==> src/rtl/cosmem_loader.sv <==
// UART program loader: parses L/R/H commands, writes image bytes to the memory port, replies over TX.
// ld_we fires the cycle after a byte is received; bytes arriving in IDLE while TX is busy are dropped.
module cosmem_loader #(
  parameter int CLKS_PER_BIT  = 139,
  parameter int TIMEOUT_CLKS  = 1600000,
  parameter bit HOLD_AT_RESET = 1'b1
) (
  input  logic        clk,
  input  logic        resetn,
  input  logic        rxd,
  output logic        txd,
  output logic        ld_we,
  output logic [15:0] ld_addr,
  output logic [7:0]  ld_wdata,
  output logic        hold,
  output logic        busy
);

  localparam int CW = $clog2(CLKS_PER_BIT) + 1;
  localparam int TW = $clog2(TIMEOUT_CLKS) + 1;
  localparam logic [CW-1:0] BIT_END  = CW'(CLKS_PER_BIT - 1);
  localparam logic [CW-1:0] HALF_END = CW'(CLKS_PER_BIT / 2 - 1);
  localparam logic [TW-1:0] TO_END   = TW'(TIMEOUT_CLKS - 1);

  // ---------------- RX ----------------
  logic rx_meta, rx_sync, rx_last;

  always_ff @(posedge clk) begin
    if (!resetn) begin
      rx_meta <= 1'b1;
      rx_sync <= 1'b1;
      rx_last <= 1'b1;
    end else begin
      rx_meta <= rxd;
      rx_sync <= rx_meta;
      rx_last <= rx_sync;
    end
  end

  typedef enum logic [1:0] {RX_IDLE, RX_START, RX_DATA, RX_STOP} rx_state_t;
  rx_state_t       rx_st, rx_st_nx;
  logic [CW-1:0]   rx_cnt, rx_cnt_nx;
  logic [2:0]      rx_idx, rx_idx_nx;
  logic [7:0]      rx_data, rx_data_nx;
  logic            rx_valid, rx_valid_nx;
  logic            rx_ferr, rx_ferr_nx;

  always_ff @(posedge clk) begin
    if (!resetn) begin
      rx_st    <= RX_IDLE;
      rx_cnt   <= '0;
      rx_idx   <= '0;
      rx_data  <= '0;
      rx_valid <= 1'b0;
      rx_ferr  <= 1'b0;
    end else begin
      rx_st    <= rx_st_nx;
      rx_cnt   <= rx_cnt_nx;
      rx_idx   <= rx_idx_nx;
      rx_data  <= rx_data_nx;
      rx_valid <= rx_valid_nx;
      rx_ferr  <= rx_ferr_nx;
    end
  end

  always_comb begin
    rx_st_nx    = rx_st;
    rx_cnt_nx   = rx_cnt + CW'(1);
    rx_idx_nx   = rx_idx;
    rx_data_nx  = rx_data;
    rx_valid_nx = 1'b0;
    rx_ferr_nx  = 1'b0;
    case (rx_st)
      RX_IDLE: begin
        rx_cnt_nx = '0;
        if (rx_last && !rx_sync) rx_st_nx = RX_START;
      end
      RX_START: begin
        // A start bit that is high again at mid-bit was a glitch
        if (rx_cnt == HALF_END) begin
          rx_cnt_nx = '0;
          rx_idx_nx = '0;
          rx_st_nx  = rx_sync ? RX_IDLE : RX_DATA;
        end
      end
      RX_DATA: begin
        if (rx_cnt == BIT_END) begin
          rx_cnt_nx  = '0;
          rx_data_nx = {rx_sync, rx_data[7:1]};
          rx_idx_nx  = rx_idx + 3'd1;
          if (rx_idx == 3'd7) rx_st_nx = RX_STOP;
        end
      end
      RX_STOP: begin
        if (rx_cnt == BIT_END) begin
          rx_st_nx    = RX_IDLE;
          rx_valid_nx = rx_sync;
          rx_ferr_nx  = !rx_sync;
        end
      end
      default: rx_st_nx = RX_IDLE;
    endcase
  end

  // ---------------- TX ----------------
  logic          tx_start;
  logic [7:0]    tx_byte;
  logic          tx_busy;
  logic [8:0]    tx_sh;
  logic [3:0]    tx_bit;
  logic [CW-1:0] tx_cnt;

  always_ff @(posedge clk) begin
    if (!resetn) begin
      txd     <= 1'b1;
      tx_busy <= 1'b0;
      tx_sh   <= '1;
      tx_bit  <= '0;
      tx_cnt  <= '0;
    end else if (!tx_busy) begin
      if (tx_start) begin
        txd     <= 1'b0;
        tx_sh   <= {1'b1, tx_byte};
        tx_bit  <= '0;
        tx_cnt  <= '0;
        tx_busy <= 1'b1;
      end
    end else if (tx_cnt == BIT_END) begin
      tx_cnt <= '0;
      if (tx_bit == 4'd9) begin
        tx_busy <= 1'b0;
      end else begin
        txd    <= tx_sh[0];
        tx_sh  <= {1'b1, tx_sh[8:1]};
        tx_bit <= tx_bit + 4'd1;
      end
    end else begin
      tx_cnt <= tx_cnt + CW'(1);
    end
  end

  // ---------------- Command FSM ----------------
  typedef enum logic [2:0] {IDLE, ADDR_H, ADDR_L, LEN_H, LEN_L, DATA, REPLY} state_t;
  state_t        state, state_nx;
  logic [15:0]   addr;
  logic [7:0]    len_h;
  logic [15:0]   remain;
  logic [7:0]    csum;
  logic [TW-1:0] to_cnt;
  logic          in_load, timeout, cmd_ok;

  assign in_load = (state == ADDR_H) || (state == ADDR_L) || (state == LEN_H) ||
                   (state == LEN_L) || (state == DATA);
  assign timeout = in_load && !rx_valid && (to_cnt == TO_END);
  assign cmd_ok  = rx_valid && !tx_busy;
  assign busy    = (state != IDLE) || tx_busy;

  always_comb begin
    state_nx = state;
    tx_start = 1'b0;
    tx_byte  = 8'h00;
    case (state)
      IDLE: begin
        if (cmd_ok) begin
          case (rx_data)
            8'h4C: state_nx = ADDR_H;
            8'h52, 8'h48: begin
              tx_start = 1'b1;
              tx_byte  = rx_data;
            end
            default: ;
          endcase
        end
      end
      ADDR_H: if (rx_valid) state_nx = ADDR_L;
      ADDR_L: if (rx_valid) state_nx = LEN_H;
      LEN_H:  if (rx_valid) state_nx = LEN_L;
      LEN_L:  if (rx_valid) state_nx = ({len_h, rx_data} == 16'h0000) ? REPLY : DATA;
      DATA:   if (rx_valid && remain == 16'd1) state_nx = REPLY;
      REPLY: begin
        tx_start = 1'b1;
        tx_byte  = csum;
        state_nx = IDLE;
      end
      default: state_nx = IDLE;
    endcase
    if (in_load && (rx_ferr || timeout)) begin
      state_nx = IDLE;
      tx_start = 1'b1;
      tx_byte  = 8'h3F;
    end
  end

  always_ff @(posedge clk) begin
    if (!resetn) begin
      state    <= IDLE;
      hold     <= HOLD_AT_RESET;
      ld_we    <= 1'b0;
      ld_addr  <= '0;
      ld_wdata <= '0;
      addr     <= '0;
      len_h    <= '0;
      remain   <= '0;
      csum     <= '0;
      to_cnt   <= '0;
    end else begin
      state  <= state_nx;
      ld_we  <= 1'b0;
      to_cnt <= (in_load && !rx_valid) ? to_cnt + TW'(1) : '0;
      if (rx_valid) begin
        case (state)
          IDLE: begin
            if (!tx_busy) begin
              if (rx_data == 8'h4C) begin
                hold <= 1'b1;
                csum <= '0;
              end else if (rx_data == 8'h52) begin
                hold <= 1'b0;
              end else if (rx_data == 8'h48) begin
                hold <= 1'b1;
              end
            end
          end
          ADDR_H: addr[15:8] <= rx_data;
          ADDR_L: addr[7:0]  <= rx_data;
          LEN_H:  len_h      <= rx_data;
          LEN_L:  remain     <= {len_h, rx_data};
          DATA: begin
            ld_we    <= 1'b1;
            ld_addr  <= addr;
            ld_wdata <= rx_data;
            addr     <= addr + 16'd1;
            csum     <= csum + rx_data;
            remain   <= remain - 16'd1;
          end
          default: ;
        endcase
      end
    end
  end

endmodule

==> config.mk <==
export PLATFORM = asap7
export DESIGN_NAME = cosmem_loader
export DESIGN_NICKNAME = d
export VERILOG_FILES = /design/src/rtl/cosmem_loader.sv
export SDC_FILE = /design/constraint.sdc
export NUM_CORES = 1
export LEC_CHECK = 0
export ABC_CLOCK_PERIOD_IN_PS = 750
export BUFFER_PORTS_ARGS = -buffer_cell BUFx2_ASAP7_75t_R
export CAP_MARGIN = 40
export CORE_AREA = 1.2 1.2 16.5 16.7
export CORNER = BC
export CTS_BUF_LIST = BUFx16f_ASAP7_75t_R
export CTS_CLUSTER_SIZE = 14
export DETAILED_ROUTE_END_ITERATION = 6
export DIE_AREA = 0 0 17.7 17.9
export HOLD_SLACK_MARGIN = 3.0
export PLACE_DENSITY = 0.68
export SYNTH_ARGS = -nofsm -noshare
export SYNTH_HDL_FRONTEND = slang
export SYNTH_SLANG_ARGS = --single-unit
==> constraint.sdc <==
# times in ps, capacitances in fF
create_clock -name clk -period 750 [get_ports clk]
set_input_delay 112.5 -clock clk [delete_from_list [all_inputs] [get_ports clk]]
set_output_delay 112.5 -clock clk [all_outputs]
set_load 0.5 [all_outputs]
==> impl_metrics.toml, run 1 <==
[timing]
setup_violations = 0
holdWs_ps = 31.70
maxSlewHeadroom_pct = 46.41
fin_skew_ps = 5.327
rsz0062_at_grt = "no"
worst_slew_pin_slew_ps = 171.5
finalCritPeriodShare_pct = 50.76
setup_tns_ps = 0
clock.fmax_ghz = 2.627
drv_slew = 0
hold_viol = 0
layout_min_cycle_time_ps = 380.7

[setup_path]
r2r-end = "csum[5]$_SDFFE_PN0P_"
cp.required_ps = 791
end_kind = "flip-flop"
crit_type = "reg2reg"
start_kind = "flip-flop"
crit_start = "state[0]$_SDFFE_PP0P_"
rr_worst_depth = 8
reg2reg_slack_ps = 369
cp_max_fo = 41
cp.arrival_ps = 421
worstReg2RegStart = "state[0]$_SDFFE_PP0P_"
crit_end = "csum[5]$_SDFFE_PN0P_"

[logic_synthesis]
yosys_warnings = 1
synthSimpleGateAreaFrac_pct = 26.29
synth_xor_area_share_pct = 1.680
synth_compound_area_share_pct = 26.10
synthAdderAreaFrac_pct = 0.6948
yosys.area.top_type_share_pct = 37.65
yosys-top-cells-area = "DFFHQNx1, OA21x2, OA211x2"
yosysSeqAreaShare_pct = 37.65
synth_cell_types = 39
synth_cells = 928
synth_top_area_cell = "DFFHQNx1"
syn_nets = 933
syn_area_per_cell_um2 = 0.1244
ys_ff_latch = 149
synth_ff_type = "DFFHQNx1"
synth_comb_area_leader = "simple AND/OR/NAND/NOR gates"
synth_area_um2 = 115.4
synth_async_sr_flop_share_pct = 0

[layout]
areaGrowthSynthToFinish_pct = 8.363
drive_gt1_share_pct = 32.41
mostFrequentLayoutCells = "DFFHQNx1, INVx1, OA21x2"
fin_nets = 927
fin_cells = 1047
diodes = 0
final_common_cell = "DFFHQNx1"

[routing]
routed_wl_um = 2132
m2Wirelength_um = 945
post-route-drc-count = 0
route.m3.wl_um = 1007
wl_per_cell_um = 2.036
drt_iter0_drc = 232
drtPass1Iterations = 4
dr_total_vias = 7987
route.m4.wl_um = 152
postRouteAntennaNets = 0
routed_via_density = 7.628

[placement]
post-place-cells = 1015
dpl.hpwl_um = 1401
gp_congestion = 0.5552
io_buffers = 30

[power]
p_leak_nw = 86.98
irDropWorstVdd_v = 0.004008
cellPowerDensity_nw_per_um2 = 5667

[floorplanning]
row_count = 56
die-area_um2 = 316.8
start_util_pct = 50.13
die_width_um = 17.70
core_um2 = 230.2
ios = 31
die_y_um = 17.90

[cts]
cts_tree = "done"
cts.clk_slew.worst_paths_ps = 10
cts_buffers = 17
cts.sinks = 149
htreeDepth = 4
cts_resized = 0
cts_root_buf = "BUFx16f"
insertion_delay_ps = 48
clockBufferDepth = 2
cts_setup_buffers = 0
cts_hold_buf = 0

[outcome]
status = "finished clean"

[global_route]
grt_pass1_wl_um = 3456
grt_util_all_layers_pct = 8.094
gr-total-overflow = 0
grt_pass1_vias = 7071
grt_max_degree = 69

[worst_hold_path]
worstHoldPathType = "reg2reg"

[flow_run]
maxCapViolations = 0
## cells in the mapped netlist (4+ instances only)
master      n
AND2x2     47
AND3x1     66
AND4x1     16
AND5x1      8
AO211x2     9
AO21x1     52
AO221x1     4
AO32x1     10
AOI21x1    24
BUFx2      58
DFFHQNx1  149
INVx1     101
NAND2x1    55
NOR2x1     46
OA211x2    62
OA21x2     78
OA22x2      4
OAI21x1    14
OR2x2      16
OR3x1      61
OR4x1       6
OR5x1       6
XNOR2x2     4
XOR2x2      7
## worst min path at each step
stage / endpoint / slack, ps / cells past startpoint / from
6_report: rx_sync$_SDFF_PN1_ / 32 / 1 / rx_meta$_SDFF_PN1_
4_1_cts: rx_sync$_SDFF_PN1_ / 32 / 1 / rx_meta$_SDFF_PN1_
2_1_floorplan: rx_sync$_SDFF_PN1_ / 30 / 1 / rx_meta$_SDFF_PN1_
3_5_place_dp: rx_sync$_SDFF_PN1_ / 31 / 1 / rx_meta$_SDFF_PN1_
5_1_grt: rx_sync$_SDFF_PN1_ / 34 / 1 / rx_meta$_SDFF_PN1_
3_3_place_gp: rx_sync$_SDFF_PN1_ / 31 / 1 / rx_meta$_SDFF_PN1_
## cell type report
cell class / count / area [um^2]
timing repair buffer: 34 / 2.858
multi-input combinational: 619 / 63.20
sequential: 149 / 43.45
tap: 112 / 3.266
inverter: 101 / 4.418
clock buffer: 20 / 6.415
fill: 1176 / 105.2
clock inverter: 12 / 1.458
## power by group
group / leakage (nW) / switching (mW) / internal (mW)
clock network: 7.30 / 0.149 / 0.252
registers: 24.1 / 0.000423 / 0.301
logic: 55.6 / 0.00490 / 0.00155
total: 87.0 / 0.154 / 0.555
## per-layer routing
| metal | track usage (%) | part of all wire, % | vias up |
|---|---|---|---|
| M4 | 2.039 | 7.1 | 25 |
| M7 | 0 | 0 | - |
| M5 | 1.588 | 1.2 | 0 |
| M3 | 15.27 | 47 | 347 |
| M1 | - | - | 3222 |
| M2 | 20.54 | 44 | 4393 |
| M6 | 0 | 0 | 0 |
## sequential cells by signal (all words and copies together), names as in the netlist, 2 cells and up
signal and count:
to_cnt 22, addr 16, ld_addr 16, remain 16, rx_cnt 9, tx_cnt 9
csum 8, ld_wdata 8, len_h 8, rx_data 8, tx_sh 8, tx_bit 4
rx_idx 3, state 3, rx_st 2
## per-stage QoR
stage / total power, mW / setup WS (ps) / utilization [%] / cell area, um^2
3_5_place_dp: 0.3167 / 372.5 / 50.90 / 117.2
6_report: 0.7088 / 369.3 / 54.32 / 125.1
4_1_cts: 0.7120 / 376.6 / 54.32 / 125.1
5_1_grt: 0.7207 / 361.1 / 54.32 / 125.1
3_3_place_gp: 0.3162 / 351.9 / 50.68 / 116.7
2_1_floorplan: 0.3157 / 479.6 / - / 115.4
## critical path, cell delays in order (launching register included)
cell	delay [ps]
DFFHQNx1	88
INVx1	37
AND3x1	54
BUFx12	34
AND2x2	62
OR2x2	42
OA21x2	20
NOR2x1	7
OA21x2	18
## cell families after synthesis
kind of cell,Yosys count
AND/OR/NAND/NOR,335
AO/OA/AOI/OAI,267
buffers and inverters,160
flip-flops,149
XOR/XNOR,12
adder cells (fa/ha/maj),5
Power figures use the tool's default switching activity.
==> run 2: changes to the inputs <==
--- a/config.mk
+++ b/config.mk
@@ -5,7 +5,7 @@
 export SDC_FILE = /design/constraint.sdc
 export NUM_CORES = 1
 export LEC_CHECK = 0
-export ABC_CLOCK_PERIOD_IN_PS = 750
+export ABC_CLOCK_PERIOD_IN_PS = 310
 export BUFFER_PORTS_ARGS = -buffer_cell BUFx2_ASAP7_75t_R
 export CAP_MARGIN = 40
 export CORE_AREA = 1.2 1.2 16.5 16.7
@@ -15,7 +15,7 @@
 export DETAILED_ROUTE_END_ITERATION = 6
 export DIE_AREA = 0 0 17.7 17.9
 export HOLD_SLACK_MARGIN = 3.0
-export PLACE_DENSITY = 0.68
+export PLACE_DENSITY = 0.71
 export SYNTH_ARGS = -nofsm -noshare
 export SYNTH_HDL_FRONTEND = slang
 export SYNTH_SLANG_ARGS = --single-unit
==> constraint.sdc (replaced) <==
# times in ps, capacitances in fF
create_clock -name clk -period 310 [get_ports clk]
set_input_delay 46.5 -clock clk [delete_from_list [all_inputs] [get_ports clk]]
set_output_delay 46.5 -clock clk [all_outputs]
set_load 0.5 [all_outputs]
==> run 2 against run 1 <==
Effect of this change:
- total power up 140%
- count of clock-buffer cells in the layout unchanged
- setup slack worse by 340 ps
- hold slack worse by 18 ps
- largest power group unchanged
- global-route usage down 0.17 points
- via count up 0.56%
- first-iteration DRC count down 3.4%
- register-to-register slack worse by 340 ps
- cell count up 1.5%
- sequential share of layout area down 0.35 points
- flip-flop and latch count unchanged
==> impl_metrics.toml, run 2 (same netlist as run 1, synthesis figures left out) <==
[timing]
setup_tns_ps = 0
hold_viol = 0
finalCritPeriodShare_pct = 89.73
worst_slew_pin_slew_ps = 133.2
setup_ws_ps = 31.82
layout_min_cycle_time_ps = 278.2
clock.fmax_ghz = 3.595
maxSlewHeadroom_pct = 58.38
fin_skew_ps = 6.197
drv_slew = 0
holdWs_ps = 14.20
setup_violations = 0
rsz0062_at_grt = "no"

[setup_path]
crit_type = "reg2reg"
end_kind = "flip-flop"
start_kind = "flip-flop"
cp_max_fo = 7
cp.arrival_ps = 314
cp.required_ps = 346

[power]
p_clk_share_pct = 56.5
p_leak_nw = 88.60
combPwrFrac_pct = 0.9
totalPowerFinal_mw = 1.713
cellPowerDensity_nw_per_um2 = 13560
irDropWorstVdd_v = 0.006761
intPower_mw = 1.341
p_seq_share_pct = 42.6
swShare_pct = 21.70
p_sw_mw = 0.3716

[routing]
routed_via_density = 7.556
dr_total_vias = 8032
post-route-drc-count = 0
wl_per_cell_um = 1.984
postRouteAntennaNets = 0
m2Wirelength_um = 919
route.m3.wl_um = 1005
route.m4.wl_um = 159
drt_iter0_drc = 224
routed_wl_um = 2109
drtPass1Iterations = 4

[placement]
dpl.hpwl_um = 1400
gp_congestion = 0.5521
io_buffers = 30
post-place-ws_ps = 30.37
post-place-cells = 1031

[cts]
cts_tree = "done"
clockBufferDepth = 2
htreeDepth = 4
cts.sinks = 149
cts_root_buf = "BUFx16f"
cts_setup_buffers = 0
cts_hold_buf = 0
insertion_delay_ps = 48
cts_resized = 0
cts.clk_slew.worst_paths_ps = 11
cts_buffers = 17

[floorplanning]
ios = 31
core_um2 = 230.2
start_util_pct = 50.13
die_y_um = 17.90
die_width_um = 17.70
row_count = 56
die-area_um2 = 316.8

[layout]
diodes = 0
regMostFlops = "to_cnt"
final_common_cell = "DFFHQNx1"
areaGrowthSynthToFinish_pct = 9.475
largest_register_ffs = 22
fillers = 1125
fin_nets = 943
fin_cells = 1063
mostFrequentLayoutCells = "DFFHQNx1, INVx1, OA21x2"
drive_gt1_share_pct = 33.65

[worst_hold_path]
worstHoldPathType = "in2reg"

[outcome]
status = "finished clean"

[global_route]
grt_pass1_vias = 7171
grt_max_degree = 72
grt_util_all_layers_pct = 7.923
gr-total-overflow = 0
grt_pass1_wl_um = 3385

[flow_run]
maxCapViolations = 0
==> run 2: per-layer routing <==
metal  GRT usage (%)  part of all wire [%]  vias to the layer above
M4             2.111                   7.5                       33
M5             1.842                   1.2                        0
M3             15.27                    48                      363
M1                 -                     -                     3254
M2             19.38                    44                     4382
M7                 0                     0                        -
M6                 0                     0                        0
==> run 2: power groups by stage <==
stage / Clock [mW] / Combinational (mW) / Sequential [mW]
finish: 0.968 / 0.0149 / 0.730
floorplan: 0 / 0.0136 / 0.750
CTS: 0.977 / 0.0149 / 0.730
global route: 1.00 / 0.0157 / 0.728
global placement: 0 / 0.0149 / 0.750
detailed placement: 0 / 0.0149 / 0.750
==> run 2: metrics by stage <==
stage / cell area [um^2] / util [%]
2_1_floorplan: 115.4 / -
3_3_place_gp: 118.3 / 51.37
3_5_place_dp: 118.3 / 51.37
4_1_cts: 126.4 / 54.88
5_1_grt: 126.4 / 54.88
6_report: 126.4 / 54.88
==> run 2: final cells by class <==
cell class	count	area (um^2)	share of cell area, %
Clock buffer	20	6.415	5.077
Clock inverter	12	1.662	1.315
Timing Repair Buffer	50	3.937	3.116
Tap cell	112	3.266	2.585
Sequential cell	149	43.45	34.39
Multi-Input combinational cell	619	63.20	50.02
Inverter	101	4.418	3.496
==> run 2: critical path, stage by stage (launching register included) <==
cell and delay (ps):
DFFHQNx1 48, OR4x2 43, OR5x2 47, OR5x1 45, OR3x2 31, OR2x6 22
OAI21x1 9, AND3x2 21
==> run 2: worst paths after layout <==
| path | start | to | slack (ps) | cells past startpoint |
|---|---|---|---|---|
| setup / recovery | to_cnt[0]$_SDFF_PN0_ | to_cnt[21]$_SDFF_PN0_ | 32 | 7 |
| hold / removal | rxd | rx_meta$_SDFF_PN1_ | 14 | 2 |
| hold reg to reg | rx_meta$_SDFF_PN1_ | rx_sync$_SDFF_PN1_ | 32 | 1 |
| setup reg to reg | to_cnt[0]$_SDFF_PN0_ | to_cnt[21]$_SDFF_PN0_ | 32 | 7 |
==> run 3: changes to the inputs <==
--- a/config.mk
+++ b/config.mk
@@ -8,14 +8,14 @@
 export ABC_CLOCK_PERIOD_IN_PS = 310
 export BUFFER_PORTS_ARGS = -buffer_cell BUFx2_ASAP7_75t_R
 export CAP_MARGIN = 40
-export CORE_AREA = 1.2 1.2 16.5 16.7
+export CORE_AREA = 1.2 1.2 15.8 16
 export CORNER = BC
 export CTS_BUF_LIST = BUFx16f_ASAP7_75t_R
 export CTS_CLUSTER_SIZE = 14
 export DETAILED_ROUTE_END_ITERATION = 6
-export DIE_AREA = 0 0 17.7 17.9
+export DIE_AREA = 0 0 17 17.2
 export HOLD_SLACK_MARGIN = 3.0
-export PLACE_DENSITY = 0.71
+export PLACE_DENSITY = 0.76
 export SYNTH_ARGS = -nofsm -noshare
 export SYNTH_HDL_FRONTEND = slang
 export SYNTH_SLANG_ARGS = --single-unit
==> run 3 against run 2 <==
Effect of this change:
- first-iteration DRC count increased by 1.8%
- setup slack worse by 3.1 ps
- design area is 0.51% higher
- sequential share of layout area decreased by 0.17 points
- clock skew rose by 2.0 ps
- utilization up 5.1 points
- wire length decreased by 0.71%
- critical endpoint is now tx_sh[0]$_SDFFE_PN1P_
- critical path type unchanged
- largest cell class unchanged
==> impl_metrics.toml, run 3 (same netlist as run 1, synthesis figures left out) <==
[routing]
drt_iter0_drc = 228
routed_wl_um = 2094
m2Wirelength_um = 867
routed_via_density = 7.637
route.m4.wl_um = 179
dr_total_vias = 8080
drtPass1Iterations = 4
wl_per_cell_um = 1.979
post-route-drc-count = 0
route.m3.wl_um = 1022
postRouteAntennaNets = 0

[cts]
cts.clk_slew.worst_paths_ps = 9
clockBufferDepth = 2
cts_setup_buffers = 0
cts_hold_buf = 0
cts_tree = "done"
cts_root_buf = "BUFx16f"
cts.sinks = 149
cts_buffers = 17
cts_resized = 0
insertion_delay_ps = 51
htreeDepth = 4

[floorplanning]
die_y_um = 17.20
start_util_pct = 54.50
core_um2 = 211.8
row_count = 54
ios = 31
die_width_um = 17
die-area_um2 = 292.4

[setup_path]
cp.required_ps = 348
end_kind = "flip-flop"
cp_cell_sequence = "OR4x2 > OR3x1 > INVx1 > AO21x1 > AOI21x1 > OAI21x1 > AO211x2"
cpMaxStageDelayCell = "DFFHQNx1"
cp_max_fo = 13
crit_type = "reg2reg"
cp.arrival_ps = 319
slowest_delay_ps = 47
start_kind = "flip-flop"

[global_route]
grt_util_m3_pct = 16.74
top_usage_layer = "M2"
m4_usage_pct = 2.534
grt_max_degree = 75
grt_util_all_layers_pct = 8.781
gr-total-overflow = 0
grt_pass1_vias = 7155
use_m2_pct = 22.05
grt_pass1_wl_um = 3422

[layout]
diodes = 0
fillers = 1057
largest_register_ffs = 22
drive_gt1_share_pct = 33.58
areaGrowthSynthToFinish_pct = 10.03
final_common_cell = "DFFHQNx1"
mostFrequentLayoutCells = "DFFHQNx1, INVx1, OA21x2"
fin_nets = 942
regMostFlops = "to_cnt"

[outcome]
status = "finished clean"

[placement]
gp_congestion = 0.5541
dpl.hpwl_um = 1394
io_buffers = 30

[timing]
clock.fmax_ghz = 3.556
fin_skew_ps = 8.176
maxSlewHeadroom_pct = 65.92
finalCritPeriodShare_pct = 90.73
drv_slew = 0
setup_tns_ps = 0
holdWs_ps = 13.69
worst_slew_pin_slew_ps = 109.1
hold_viol = 0
layout_min_cycle_time_ps = 281.3
rsz0062_at_grt = "no"
setup_violations = 0

[power]
p_seq_share_pct = 41.3
p_clk_share_pct = 57.8
cellPowerDensity_nw_per_um2 = 13900
intPower_mw = 1.376
combPwrFrac_pct = 0.9
p_sw_mw = 0.3884
p_leak_nw = 89.66
irDropWorstVdd_v = 0.007319
swShare_pct = 22.01

[flow_run]
maxCapViolations = 0

[worst_hold_path]
worstHoldPathType = "in2reg"
==> run 3: changes by cell type in the layout (fill, tap and decap cells not counted), moves of 2 or more <==
cell and delta:
BUFx3 -5, BUFx6f +3, INVx2 -3, BUFx16f +2
INVx6 +2
==> run 3: final timing paths <==
kind	start	end	slack [ps]	cells past startpoint
worst min-delay path	rxd	rx_meta$_SDFF_PN1_	14	2
worst max register to register	to_cnt[0]$_SDFF_PN0_	tx_sh[0]$_SDFFE_PN1P_	29	7
worst max-delay path	to_cnt[0]$_SDFF_PN0_	tx_sh[0]$_SDFFE_PN1P_	29	7
worst min register to register	rx_meta$_SDFF_PN1_	rx_sync$_SDFF_PN1_	34	1
==> run 3: area by class of cell <==
| cell class | instances | area (um^2) | share of cell area, % |
|---|---|---|---|
| clock inverter | 11 | 1.779 | 1.401 |
| clock buffer | 21 | 6.736 | 5.304 |
| timing repair buffer | 49 | 4.257 | 3.352 |
| sequential | 149 | 43.45 | 34.21 |
| inverter | 101 | 4.418 | 3.479 |
| multi-input combinational | 619 | 63.20 | 49.77 |
| tap | 108 | 3.149 | 2.480 |
==> run 3: per-layer routing <==
layer,vias to the layer above,part of all wire [%]
M4,29,8.5
M5,0,1.2
M6,0,0
M2,4415,41
M3,384,49
M7,-,0
M1,3252,-
==> run 3: worst max-delay path, delay by kind of cell, from the launching register on <==
| family | cells | cell delay, ps |
|---|---|---|
| AOI/OAI and AO/OA | 4 | 136 |
| buffers and inverters | 1 | 9 |
| DFF | 1 | 47 |
| and+or+nand+nor | 2 | 74 |
==> run 3: power groups by stage <==
| stage | clock network, mW | registers, mW | logic [mW] |
|---|---|---|---|
| floorplan | 0 | 0.750 | 0.0136 |
| global placement | 0 | 0.750 | 0.0145 |
| detailed placement | 0 | 0.750 | 0.0163 |
| CTS | 1.02 | 0.730 | 0.0163 |
| global route | 1.05 | 0.728 | 0.0170 |
| finish | 1.02 | 0.729 | 0.0161 |
==> run 3: through the flow <==
step,util [%],area [um^2],power (mW),worst slack (ps),std cells
after floorplan,-,115.4,0.7637,39.64,928
after global placement,55.79,118.2,0.7649,32.66,1025
after detailed placement,55.94,118.5,0.7666,29.99,1026
after CTS,59.96,127.0,1.770,31.35,1058
after global routing,59.96,127.0,1.796,22.28,1058
final,59.96,127.0,1.765,28.75,1058
